[config.mk]
export PLATFORM = ihp-sg13g2
export DESIGN_NAME = right_shifter_seq
export DESIGN_NICKNAME = d
export VERILOG_FILES = /design/src/rtl/right_shifter_seq.sv
export SDC_FILE = /design/constraint.sdc
export NUM_CORES = 1
export LEC_CHECK = 0
export ABC_CLOCK_PERIOD_IN_PS = 1100
export BUFFER_PORTS_ARGS = -buffer_cell sg13g2_buf_4
export CORE_MARGIN = 20
export CORE_UTILIZATION = 35
export DETAILED_ROUTE_END_ITERATION = 8
export HOLD_SLACK_MARGIN = 0.15
export RECOVER_POWER = 50
export SYNTH_ARGS = -nofsm -noshare
export SYNTH_HDL_FRONTEND = slang
export SYNTH_SLANG_ARGS = --single-unit
[constraint.sdc]
create_clock -name clk -period 1.1 [get_ports clk]
set_input_delay 0.11 -clock clk [delete_from_list [all_inputs] [get_ports clk]]
set_output_delay 0.11 -clock clk [all_outputs]
set_load 0.03 [all_outputs]
[src/rtl/right_shifter_seq.sv]
// right_shifter_seq
// -----------------
// Bit-serial right shifter for the RV64 shift instructions SRL, SRA, SRLW and
// SRAW. An accepted request moves the operand right by one bit per clock, so
// a shift by N takes N+1 cycles from acceptance to the done pulse.
//
// Ports
//   clk    : single clock, all state changes on the rising edge
//   reset  : synchronous, active-high reset
//   start  : request strobe, only looked at while idle
//   A      : value to be shifted right
//   B      : shift amount source, B[5:0] (64-bit) or B[4:0] (word mode)
//   arith  : 0 = logical shift, 1 = arithmetic shift
//   word   : 1 = W-variant, works on A[31:0] and sign-extends the result
//   S      : registered result, held until the next request completes
//   busy   : high whenever the unit is not idle
//   done   : one-cycle pulse marking S as valid

module right_shifter_seq #(
    parameter int XLEN = 64
) (
    input  logic            clk,
    input  logic            reset,
    input  logic            start,
    input  logic [XLEN-1:0] A,
    input  logic [XLEN-1:0] B,
    input  logic            arith,
    input  logic            word,
    output logic [XLEN-1:0] S,
    output logic            busy,
    output logic            done
);

    typedef enum logic [1:0] {
        IDLE  = 2'd0,
        SHIFT = 2'd1,
        DONE  = 2'd2
    } state_t;

    state_t          state;
    logic [XLEN-1:0] operand;
    logic [5:0]      count;
    logic            arith_q;
    logic            word_q;

    logic [XLEN-1:0] preload;
    logic [5:0]      preload_count;
    logic [XLEN-1:0] shifted;

    // Only the low shift-amount bits matter; the rest of B is deliberately
    // dropped here so the intent is visible.
    logic unused_b;
    assign unused_b = &{1'b0, B[XLEN-1:6]};

    // Word mode starts from the low half of A, extended according to the
    // shift type so that the vacated bits fill correctly as it shifts.
    always_comb begin
        preload = A;
        if (word) begin
            if (arith) begin
                preload = {{32{A[31]}}, A[31:0]};
            end else begin
                preload = {32'b0, A[31:0]};
            end
        end
        preload_count = word ? {1'b0, B[4:0]} : B[5:0];
    end

    // One step of the serial shift, using the latched shift type so that
    // input changes after acceptance cannot disturb the operation.
    assign shifted = {arith_q & operand[XLEN-1], operand[XLEN-1:1]};

    // Final result formatting: W-variants always sign-extend bit 31 of the
    // 32-bit result, even for logical shifts (a zero-length SRLW of a value
    // with bit 31 set yields a negative 64-bit result).
    function automatic logic [XLEN-1:0] finish_result(input logic [XLEN-1:0] value,
                                                      input logic            is_word);
        if (is_word) begin
            return {{32{value[31]}}, value[31:0]};
        end
        return value;
    endfunction

    // Single sequencer: IDLE accepts a request, SHIFT moves one bit per
    // cycle, DONE presents the one-cycle done pulse. S is only written on
    // the edge entering DONE, so it holds steady throughout SHIFT. busy and
    // done are registered alongside the state so they follow it exactly.
    always_ff @(posedge clk) begin
        if (reset) begin
            state   <= IDLE;
            operand <= '0;
            count   <= '0;
            arith_q <= 1'b0;
            word_q  <= 1'b0;
            S       <= '0;
            busy    <= 1'b0;
            done    <= 1'b0;
        end else begin
            done <= 1'b0;
            case (state)
                IDLE: begin
                    if (start) begin
                        operand <= preload;
                        count   <= preload_count;
                        arith_q <= arith;
                        word_q  <= word;
                        busy    <= 1'b1;
                        if (preload_count == 6'd0) begin
                            state <= DONE;
                            S     <= finish_result(preload, word);
                            done  <= 1'b1;
                        end else begin
                            state <= SHIFT;
                        end
                    end
                end
                SHIFT: begin
                    operand <= shifted;
                    count   <= count - 6'd1;
                    if (count == 6'd1) begin
                        state <= DONE;
                        S     <= finish_result(shifted, word_q);
                        done  <= 1'b1;
                    end
                end
                DONE: begin
                    state <= IDLE;
                    busy  <= 1'b0;
                end
                default: begin
                    state <= IDLE;
                    busy  <= 1'b0;
                end
            endcase
        end
    end

endmodule

# Word level (Yosys, flattened, before mapping)
# Index checks and enable logic that the tools add are counted.
dict set report word_totals {
  elab_cells 58
  output_inout_bits 66
  ff_bits 140
  input_bits 133
}
dict set report classes {
  n_mux 34
  add_sub_neg 1
  n_bitwise 2
  reduce_logical 8
  eq_ne 5
}
# cell n
set op_table {}
lappend op_table {{$mux W64} 10}
lappend op_table {{$pmux W64 S2} 2}
lappend op_table {{$mux W1} 13}
lappend op_table {{$mux W6} 2}
lappend op_table {{$pmux W6 S2} 1}
lappend op_table {{$reduce_and A2 Y1} 4}
lappend op_table {{$eq A6 B1 Y1 const B} 1}
lappend op_table {{$logic_not A6 Y1} 1}
lappend op_table {{$mux W2} 3}
lappend op_table {{$ne A2 B2 Y1 const B} 3}
lappend op_table {{$sub A6 B1 Y6 const B} 1}
lappend op_table {{$pmux W1 S2} 2}
lappend op_table {{$pmux W2 S2} 1}
lappend op_table {{$reduce_and A4 Y1} 1}
lappend op_table {{$eq A2 B1 Y1 const B} 1}
lappend op_table {{$logic_not A2 Y1} 1}
lappend op_table {{$reduce_bool A2 Y1} 1}
lappend op_table {{$and A1 B1 Y1} 1}
lappend op_table {{$not A1 Y1} 1}

# Longest topological paths before layout
# Gate-level depths: netlist of run 1.
dict set report logic_depth {
  depth_word 10
  ltp_mapped 9
}

# Worst setup path before layout of run 1
# No wires, ideal clock.
dict set report synth_timing {
  path_type {reg-to-reg}
  start {register state[1]}
  end {register S[31]}
  required_ns 0.978
  path_slack_ns 0.053
  path_buffers 4
  path_stages_with_launch 9
  period_less_slack_ns 1.047
  setup_ns 0.122
  t_arrival_ns 0.925
  cell_sequence {dfrbpq_1 > buf_4 > nand2b_1 > buf_4 > buf_8 > buf_8 > mux2_1 > nor2b_1 > mux2_1}
}
dict set report synth_via {
  elab_chain_cells 3
  word_cells_on_any_way 8
}
# item line
set synth_rtl {}
lappend synth_rtl {{from (decl)} 40} ;# state_t state;
lappend synth_rtl {{from (signal assigned)} 90} ;# state <= IDLE;
lappend synth_rtl {{from (signal assigned)} 109} ;# state <= DONE;
lappend synth_rtl {{from (signal assigned)} 113} ;# state <= SHIFT;
lappend synth_rtl {{$eq A2 B1 Y1 or $logic_not A2 Y1 (tied branches)} 100} ;# case (state)
lappend synth_rtl {{$ne A2 B2 Y1 (no source line) or $reduce_bool A2 Y1 (tied branches)} -}
lappend synth_rtl {{$reduce_and A4 Y1 (no source line)} -}
lappend synth_rtl {{to (signal assigned)} 110} ;# S <= finish_result(preload, word);
lappend synth_rtl {{to (signal assigned)} 122} ;# S <= finish_result(shifted, word_q);
lappend synth_rtl {{to (decl)} 29} ;# output logic [XLEN-1:0] S,
# Several ways; a longest one is shown, not always the timed one.
# A chain may end at the register's enable or synchronous reset.

# Final worst setup path of run 1
dict set report layout_timing {
  start {register count[1]}
  end {register S[35]}
}
dict set report layout_via {
  elab_chain_cells 3
}
# item line
set layout_rtl {}
lappend layout_rtl {{from (decl)} 42} ;# logic [5:0] count;
lappend layout_rtl {{from (signal assigned)} 104} ;# count <= preload_count;
lappend layout_rtl {{from (signal assigned)} 119} ;# count <= count - 6'd1;
lappend layout_rtl {{$eq A6 B1 Y1} 120} ;# if (count == 6'd1) begin
lappend layout_rtl {{$ne A2 B2 Y1 (no source line)} -}
lappend layout_rtl {{$reduce_and A4 Y1 (no source line)} -}
# No other way between the ends.

==> results of run 1 <==
[final timing paths]
check | startpoint | to | depth (start not counted)
worst max-delay path | count[1]$_SDFFE_PP0P_ | S[35]$_SDFFE_PP0P_ | 7
worst min-delay path | B[1] | state[1]$_SDFFE_PP0P_ | 6
worst max register to register | count[1]$_SDFFE_PP0P_ | S[35]$_SDFFE_PP0P_ | 7
worst min register to register | operand[49]$_SDFFE_PP0P_ | operand[49]$_SDFFE_PP0P_ | 2
[layer usage]
layer   track usage  up-vias
Metal5            0        -
Metal4      0.00187        0
Metal3        0.113      105
Metal2        0.188     3110
Metal1            -     3841
[tightest hold or removal path: stages]
cell and delay (ps):
buf_4 70, or4_1 90, nor3_2 40, buf_1 90, a22oi_1 80, nor2_1 40
[state kept, by name, summed over array words and instances (netlist names)]
register,flops
state,2
count,6
word_q,1
operand,63
busy,1
done,1
arith_q,1
S,64
[layout make-up]
cell class                      instances  area share
Tie cell                              139      0.0476
Timing Repair Buffer                  408       0.251
Sequential cell                       139       0.321
Inverter                                5     0.00128
Clock buffer                           49      0.0709
Multi-Input combinational cell        604       0.305
Clock inverter                         11     0.00282
[cell families (layout without fill, tap and decap cells)]
family / Yosys count / count (layout) / synth area share
and+or+nand+nor: 417 / 417 / 0.254
buffers and inverters: 87 / 473 / 0.0723
other: 1 / 139 / 0.000508
AOI/OAI and AO/OA: 88 / 88 / 0.0706
muxes: 98 / 98 / 0.125
xor gates and xnor gates: 1 / 1 / 0.00102
DFF: 139 / 139 / 0.477
[per-stage QoR]
step	power (mW)	setup TNS, ps	hold slack [ps]
floorplan	8.68	0	223
global placement	9.44	-4790	293
detailed placement	9.48	-13950	297
CTS	16.0	-722	155
global route	16.5	-9830	184
finish	15.9	-4300	189
[report_power, final]
group	total (mW)	internal [mW]	switching (mW)
clock network	6.23	4.34	1.89
registers	7.41	7.28	0.134
logic	2.28	1.28	0.994
[layout by cell type, fill, tap and decap left out, types with 28 or more instances in the layout]
| cell type | count |
|---|---|
| buf_8 | 67 |
| nor2b_1 | 99 |
| a21oi_1 | 39 |
| nand3_1 | 65 |
| buf_1 | 180 |
| nor2_1 | 69 |
| buf_4 | 90 |
| nand2_1 | 36 |
| tiehi | 139 |
| nor3_1 | 33 |
| a221oi_1 | 35 |
| nand2b_1 | 98 |
| dlygate4sd3_1 | 72 |
| mux2_1 | 98 |
| dfrbpq_1 | 135 |
| buf_16 | 28 |
[timing repair]
item,CTS,global route
setup buffers,8,3
gates resized for setup,33,24
pin swaps,6,3
setup endpoints to repair,101,110
hold endpoints to repair,134,0
hold buffers,72,0
==> results.cfg, run 1 <==
[outcome]
status = complete, but fails checks
violations = max-fanout violations, negative setup slack

[layout]
layout.area.seq_sq_um = 6820
area_growth_pct = 48.6
postLayoutCoreUtil = 0.535
fin_area_sq_um = 21200
multi_input_area_sq_um = 6480
diodes = 0
drive_above_1_share = 0.165
nFillCells = 2166
final_nets = 1479
fin_cells = 1355

[drt]
num_vias = 7056
top_layer = Metal4
wl_metal3_um = 13900
firstDrtPassIters = 4
wl_metal2_um = 18200
wl_per_cell_um = 24.2
drcViolationCount = 0
drt-total-wl_um = 32700
wl_metal4_um = 602
drtIter0Drc = 292
postRouteAntennaNets = 0
avgViaCountPerCell = 5.21

[yosys]
yosysTopAreaCell = dfrbpq_1
synth_area_per_cell_sq_um = 17.2
synthCells = 831
synth_ff_type = dfrbpq_1
synth_area_leaders = dfrbpq_1 48%, mux2_1 12%, nand2b_1 6.3%, nor2b_1 6.3%, nand3_1 4.1%
synth_common_cells = 139 x dfrbpq_1, 99 x nand2b_1, 99 x nor2b_1
synth_area_sq_um = 14300
synth_cell_types = 31
netlist.area_leader.share = 0.477
seq_area_frac_synth = 0.477
ys_warn_count = 1
ys_seq_elements = 139
post-synth-top-count-cell = dfrbpq_1

[setup_path]
crit_buf_inv = 3
worstSetupPathType = flop to flop
cpMaxStageDelayCell = dfrbpq_2
path_delay_family = simple AND/OR/NAND/NOR gates
path_cells = nor4_2, and3_1, a22oi_1, buf_8, buf_16, buf_16, mux2_1
end_kind = flop
worst_path_largest_cell_delay_ps = 190
r2r_slack_ps = -90
path_max_fanout = 6
critPathLaunchType = flop
required_ps = 1350
critPathMostFrequentCell = buf_16
arrival_ps = 1430

[floorplan]
die_x_um = 242
die_h_um = 242
start_util = 0.360
ioPinCount = 199
num_rows = 52
dieArea_sq_um = 58500
tap_cells = 0
core-area_sq_um = 39600

[placement]
routabilityCongestion = 0.506
io_buffers = 140
dp_cells = 1213
hpwl_um = 24500
place_ws_ps = -280
placed_area_sq_um = 18400

[global_route]
grt_pass1_wl_um = 50700
grt_overflow_total = 0
grt_pass1_vias = 7670
grt_usage = 0.0738
antenna_found_initial = 0
grt_max_degree = 17

[clocking]
clock-sinks = 139
root_buffer = buf_8
cts_tree = done
cts_buffers = 49
htree_levels = 5
clk_latency_ps = 370
clk_pin_slew_ps = 30
clk_path_buf_depth = 3

[timing]
rsz0062_at_grt = true
tightest_slew_ps = 243
fmax_mhz = 841
post-route-min-period_ps = 1190
slew_headroom = 0.903
final_max_slew_viol_count = 0
finalSetupViolations = 60
fin_ws_ps = -88.4
final_hold_viol_count = 0
post-route-period-util = 1.08
drv_fanout = 1
clock_skew_ps = 10.4

[power_and_ir_drop]
powerDensity_nw_per_um2 = 751
power.leakage_nw = 1330
ir_worst_vdd_v = 0.0344

[flow_run]
drv_cap = 0

[min_path]
hp-class = primary input to flop
(Power assumes the default switching activity.)
==> inputs of run 2 (changes only) <==
--- a/config.mk
+++ b/config.mk
@@ -5,13 +5,12 @@
 export SDC_FILE = /design/constraint.sdc
 export NUM_CORES = 1
 export LEC_CHECK = 0
-export ABC_CLOCK_PERIOD_IN_PS = 1100
 export BUFFER_PORTS_ARGS = -buffer_cell sg13g2_buf_4
 export CORE_MARGIN = 20
 export CORE_UTILIZATION = 35
 export DETAILED_ROUTE_END_ITERATION = 8
 export HOLD_SLACK_MARGIN = 0.15
-export RECOVER_POWER = 50
+export SKIP_CTS_REPAIR_TIMING = 1
 export SYNTH_ARGS = -nofsm -noshare
 export SYNTH_HDL_FRONTEND = slang
 export SYNTH_SLANG_ARGS = --single-unit
==> run 2 against run 1 <==
Critical path type unchanged. First-iteration DRC count shrank 2.1%. Global-route usage shrank 0.37 points. Combinational power shrank 2%. Core utilization grew 0.10 points. Sequential power is essentially flat. Critical endpoint is now S[14]$_SDFFE_PP0P_. Critical path depth shrank 1. Setup slack gained 12 ps. Register-to-register slack is essentially flat. The run still ends with max-fanout violations, negative setup slack unresolved. Wire length shrank 2.2%.
==> results.cfg, run 2 (synthesis results as in run 1) <==
[outcome]
status = complete, but fails checks
violations = max-fanout violations, negative setup slack

[floorplan]
ioPinCount = 199
die_x_um = 242
core-area_sq_um = 39600
start_util = 0.360
dieArea_sq_um = 58500
num_rows = 52
tap_cells = 0
die_h_um = 242

[clocking]
cts_tree = done
cts_buffers = 49
clk_latency_ps = 370
clock-sinks = 139
root_buffer = buf_8
clk_path_buf_depth = 3
clk_pin_slew_ps = 30
htree_levels = 5

[min_path]
hold_start = A[63]
hp-class = primary input to flop

[timing]
rsz0062_at_grt = true
post-route-min-period_ps = 1180
final_hold_viol_count = 0
final_max_slew_viol_count = 0
fin_ws_ps = -76.4
drv_fanout = 1
hold_slack_ps = 124
post-route-period-util = 1.07
slew_headroom = 0.899
fmax_mhz = 850
finalSetupViolations = 52
clock_skew_ps = 11.2
tightest_slew_ps = 253

[flow_run]
drv_cap = 0

[setup_path]
worstSetupPathType = flop to flop
arrival_ps = 1430
reg2reg_from = count[1]$_SDFFE_PP0P_
required_ps = 1350
cpMaxStageDelayCell = dfrbpq_1
end_kind = flop
worst_path_largest_cell_delay_ps = 190
setup.worst_path.start = count[1]$_SDFFE_PP0P_
critPathLaunchType = flop
path_cells = nor4_2, and3_1, a22oi_1, buf_1, buf_2, mux2_1
path_max_fanout = 8

[drt]
drt-total-wl_um = 32000
num_vias = 6966
avgViaCountPerCell = 5.17
wl_per_cell_um = 23.8
drtIter0Drc = 286
postRouteAntennaNets = 0
drcViolationCount = 0
firstDrtPassIters = 4

[global_route]
antenna_found_initial = 0
grt_usage = 0.0701
grt_overflow_total = 0
grt_max_degree = 17
grt_pass1_wl_um = 48100
grt_pass1_vias = 7294

[layout]
final_cell_mix = 159 x buf_4, 139 x tiehi, 138 x dfrbpq_1
fin_cells = 1347
top_regs = S x64, operand x63, count x6
largest_reg_flops = 64
final_common_cell = buf_4
area_growth_pct = 48.8
multi_input_area_sq_um = 6450
fin_area_sq_um = 21300
final_nets = 1471
top_register = S
postLayoutCoreUtil = 0.536
diodes = 0
drive_above_1_share = 0.209
layout.area.seq_sq_um = 6810
nFillCells = 2157

[power_and_ir_drop]
powerDensity_nw_per_um2 = 747
swShare = 0.189
combPwrFrac = 0.140
ir_worst_vdd_v = 0.0346
power.leakage_nw = 1340
p_clk_frac = 0.393
internal_power_mw = 12.9
switchingPower_mw = 2.99
pwr-share-seq = 0.467

[placement]
placed_area_sq_um = 18400
hpwl_um = 24500
dp_cells = 1213
routabilityCongestion = 0.506
io_buffers = 140
==> run 2: metal layers <==
layer	GRT usage	vias to the layer above	share of wire	routed length, um
Metal3	0.113	118	0.43	13700
Metal5	0	-	0.000062	2
Metal4	0.000523	2	0.029	940
Metal2	0.174	3025	0.54	17400
Metal1	-	3821	-	-
==> run 2: through the flow <==
stage               setup WS, ps  setup TNS (ps)  total power [mW]
floorplan                   52.8               0              8.68
global placement           -88.8           -4790              9.44
detailed placement          -280          -13950              9.48
CTS                         -131           -6240              15.7
global route                -185           -9270              16.4
finish                     -76.4           -2530              15.9
==> run 2: area by class of cell <==
type / count / area share
tie cells: 139 / 0.0475
multi-input cells: 604 / 0.304
inverters: 5 / 0.00128
repair buffers: 400 / 0.253
clock inverters: 11 / 0.00282
flip-flops and latches: 139 / 0.321
clock buffers: 49 / 0.0708
==> run 2: critical path, delay by kind of cell (launching register included) <==
| kind | cells | cell delay, ps |
|---|---|---|
| DFF | 1 | 190 |
| and+or+nand+nor | 2 | 310 |
| muxes | 1 | 150 |
| buffers and inverters | 2 | 320 |
| AOI/OAI and AO/OA | 1 | 80 |
==> run 2: worst paths after layout <==
path                                            endpoint  slack [ps]  cells after the start
worst max register to register        S[14]$_SDFFE_PP0P_         -80                      6
worst min register to register  operand[49]$_SDFFE_PP0P_         300                      2
worst max-delay path                  S[14]$_SDFFE_PP0P_         -80                      6
worst min-delay path                  S[63]$_SDFFE_PP0P_         120                      4
==> run 2: power by group through the flow <==
stage | logic, mW | registers (mW) | clock network [mW]
after floorplan | 1.21 | 7.47 | 0
after global placement | 1.99 | 7.45 | 0
after detailed placement | 2.02 | 7.46 | 0
after CTS | 2.03 | 7.41 | 6.30
after global routing | 2.43 | 7.43 | 6.56
final | 2.23 | 7.41 | 6.23
==> inputs of run 3 (changes only) <==
--- a/config.mk
+++ b/config.mk
@@ -6,10 +6,13 @@
 export NUM_CORES = 1
 export LEC_CHECK = 0
 export BUFFER_PORTS_ARGS = -buffer_cell sg13g2_buf_4
+export CELL_PAD_IN_SITES_DETAIL_PLACEMENT = 1
+export CELL_PAD_IN_SITES_GLOBAL_PLACEMENT = 2
 export CORE_MARGIN = 20
-export CORE_UTILIZATION = 35
+export CORE_UTILIZATION = 33
 export DETAILED_ROUTE_END_ITERATION = 8
 export HOLD_SLACK_MARGIN = 0.15
+export PLACE_DENSITY_LB_ADDON = 0.1
 export SKIP_CTS_REPAIR_TIMING = 1
 export SYNTH_ARGS = -nofsm -noshare
 export SYNTH_HDL_FRONTEND = slang
==> run 3 against run 2 <==
Core utilization fell by 3.3 points. Power rose by 0.18%. Final area rose by 0.54%. Sequential power barely moved. Wire length rose by 4.8%. Largest cell class unchanged. Clock skew fell by 4.4 ps. Clock power barely moved. Via count fell by 2.1%. Sequential share of layout area fell by 0.16 points. Setup slack improved by 54 ps. The run still ends with max-fanout violations, negative setup slack unresolved. First-iteration DRC count fell by 20%. Critical endpoint is now S[32]$_SDFFE_PP0P_.
==> results.cfg, run 3 (synthesis results as in run 1) <==
[outcome]
status = complete, but fails checks
violations = max-fanout violations, negative setup slack

[drt]
drcViolationCount = 0
wl_metal4_um = 71
postRouteAntennaNets = 0
firstDrtPassIters = 6
num_vias = 6820
wl_metal2_um = 19100
drtIter0Drc = 229
drt-total-wl_um = 33500
avgViaCountPerCell = 5.10
wl_per_cell_um = 25.1
wl_metal3_um = 14400

[global_route]
antenna_found_initial = 0
grtUsagemetal2 = 0.176
grt.metal4_usage = 0
grt_usage = 0.0706
grt_max_degree = 17
use_metal3 = 0.113
grt.busiest_layer = Metal2
grt_pass1_wl_um = 50700
grt_overflow_total = 0
grt_pass1_vias = 7471

[layout]
top_regs = S x64, operand x63, count x6
top_register = S
final_cell_mix = 156 x buf_4, 139 x tiehi, 137 x dfrbpq_1
area_growth_pct = 49.6
final_nets = 1462
largest_reg_flops = 64
nFillCells = 2808
postLayoutCoreUtil = 0.504
diodes = 0
final_common_cell = buf_4
drive_above_1_share = 0.217

[setup_path]
critPathLaunchType = flop
crit_buf_inv = 1
arrival_ps = 1370
end_kind = flop
cpMaxStageDelayCell = a221oi_1
path_max_fanout = 6
worst_path_largest_cell_delay_ps = 220
path_delay_family = compound AO/OA/AOI/OAI gates
worstSetupPathType = flop to flop
path_cells = nor2b_2, a21oi_2, buf_4, a221oi_1, mux2_1
required_ps = 1350

[power_and_ir_drop]
ir_worst_vdd_v = 0.0251
swShare = 0.190
powerDensity_nw_per_um2 = 744
switchingPower_mw = 3.02
internal_power_mw = 12.9
pwr-share-seq = 0.466
power.leakage_nw = 1380
p_clk_frac = 0.393
combPwrFrac = 0.141

[placement]
io_buffers = 140
routabilityCongestion = 0.506
place_ws_ps = -145
hpwl_um = 25600

[floorplan]
die_h_um = 248
core-area_sq_um = 42400
ioPinCount = 199
dieArea_sq_um = 61500
die_x_um = 248
tap_cells = 0
num_rows = 54
start_util = 0.337

[timing]
post-route-period-util = 1.02
drv_fanout = 1
clock_skew_ps = 6.75
final_hold_viol_count = 0
post-route-min-period_ps = 1120
final_max_slew_viol_count = 0
tightest_slew_ps = 244
finalSetupViolations = 3
fin_ws_ps = -22.3
fmax_mhz = 891
slew_headroom = 0.903
rsz0062_at_grt = true
setup_tns_ps = -37.4

[flow_run]
drv_cap = 0

[clocking]
root_buffer = buf_8
cts_buffers = 49
clk_pin_slew_ps = 30
htree_levels = 5
clock-sinks = 139
clk_latency_ps = 370
cts_tree = done
clk_path_buf_depth = 3

[min_path]
hp-class = primary input to flop
## run 3: worst min-delay path, cell delays in order
cell and delay (ps):
buf_4 60, buf_1 70, nor2_1 100, nor3_1 60, a21o_1 110
## run 3: per-stage QoR
stage	area, sq um	hold slack, ps	instances	power [mW]
2_1_floorplan	15300	223	969	8.68
3_3_place_gp	18000	292	1192	9.40
3_5_place_dp	18000	292	1193	9.42
4_1_cts	19600	-93.8	1253	15.7
5_1_grt	21400	169	1338	16.5
6_report	21400	181	1338	15.9
## run 3: area by class of cell
cell class	instances	area, sq um	area share
multi-input cells	604	6490	0.304
flip-flops and latches	139	6810	0.319
clock inverters	11	59.9	0.00280
repair buffers	391	5460	0.255
clock buffers	49	1500	0.0704
inverters	5	27.2	0.00127
tie cells	139	1010	0.0472
## run 3: power groups by stage
| stage | logic (mW) | clock network (mW) | registers [mW] |
|---|---|---|---|
| finish | 2.25 | 6.24 | 7.41 |
| global route | 2.46 | 6.62 | 7.43 |
| CTS | 1.98 | 6.37 | 7.40 |
| detailed placement | 1.96 | 0 | 7.46 |
| global placement | 1.95 | 0 | 7.45 |
| floorplan | 1.21 | 0 | 7.47 |
## run 3: final timing paths
check	to	start	slack (ps)	cells after the start
worst max-delay path	S[32]$_SDFFE_PP0P_	state[0]$_SDFFE_PP0P_	-20	5
worst min register to register	operand[35]$_SDFFE_PP0P_	operand[35]$_SDFFE_PP0P_	300	2
worst max register to register	S[32]$_SDFFE_PP0P_	state[0]$_SDFFE_PP0P_	-20	5
worst min-delay path	count[4]$_SDFFE_PP0P_	B[4]	180	5
## run 3: routing by layer
layer / share of wire / vias to the layer above
Metal1: - / 3815
Metal2: 0.57 / 2983
Metal3: 0.43 / 22
Metal4: 0.0021 / 0
Metal5: 0 / -
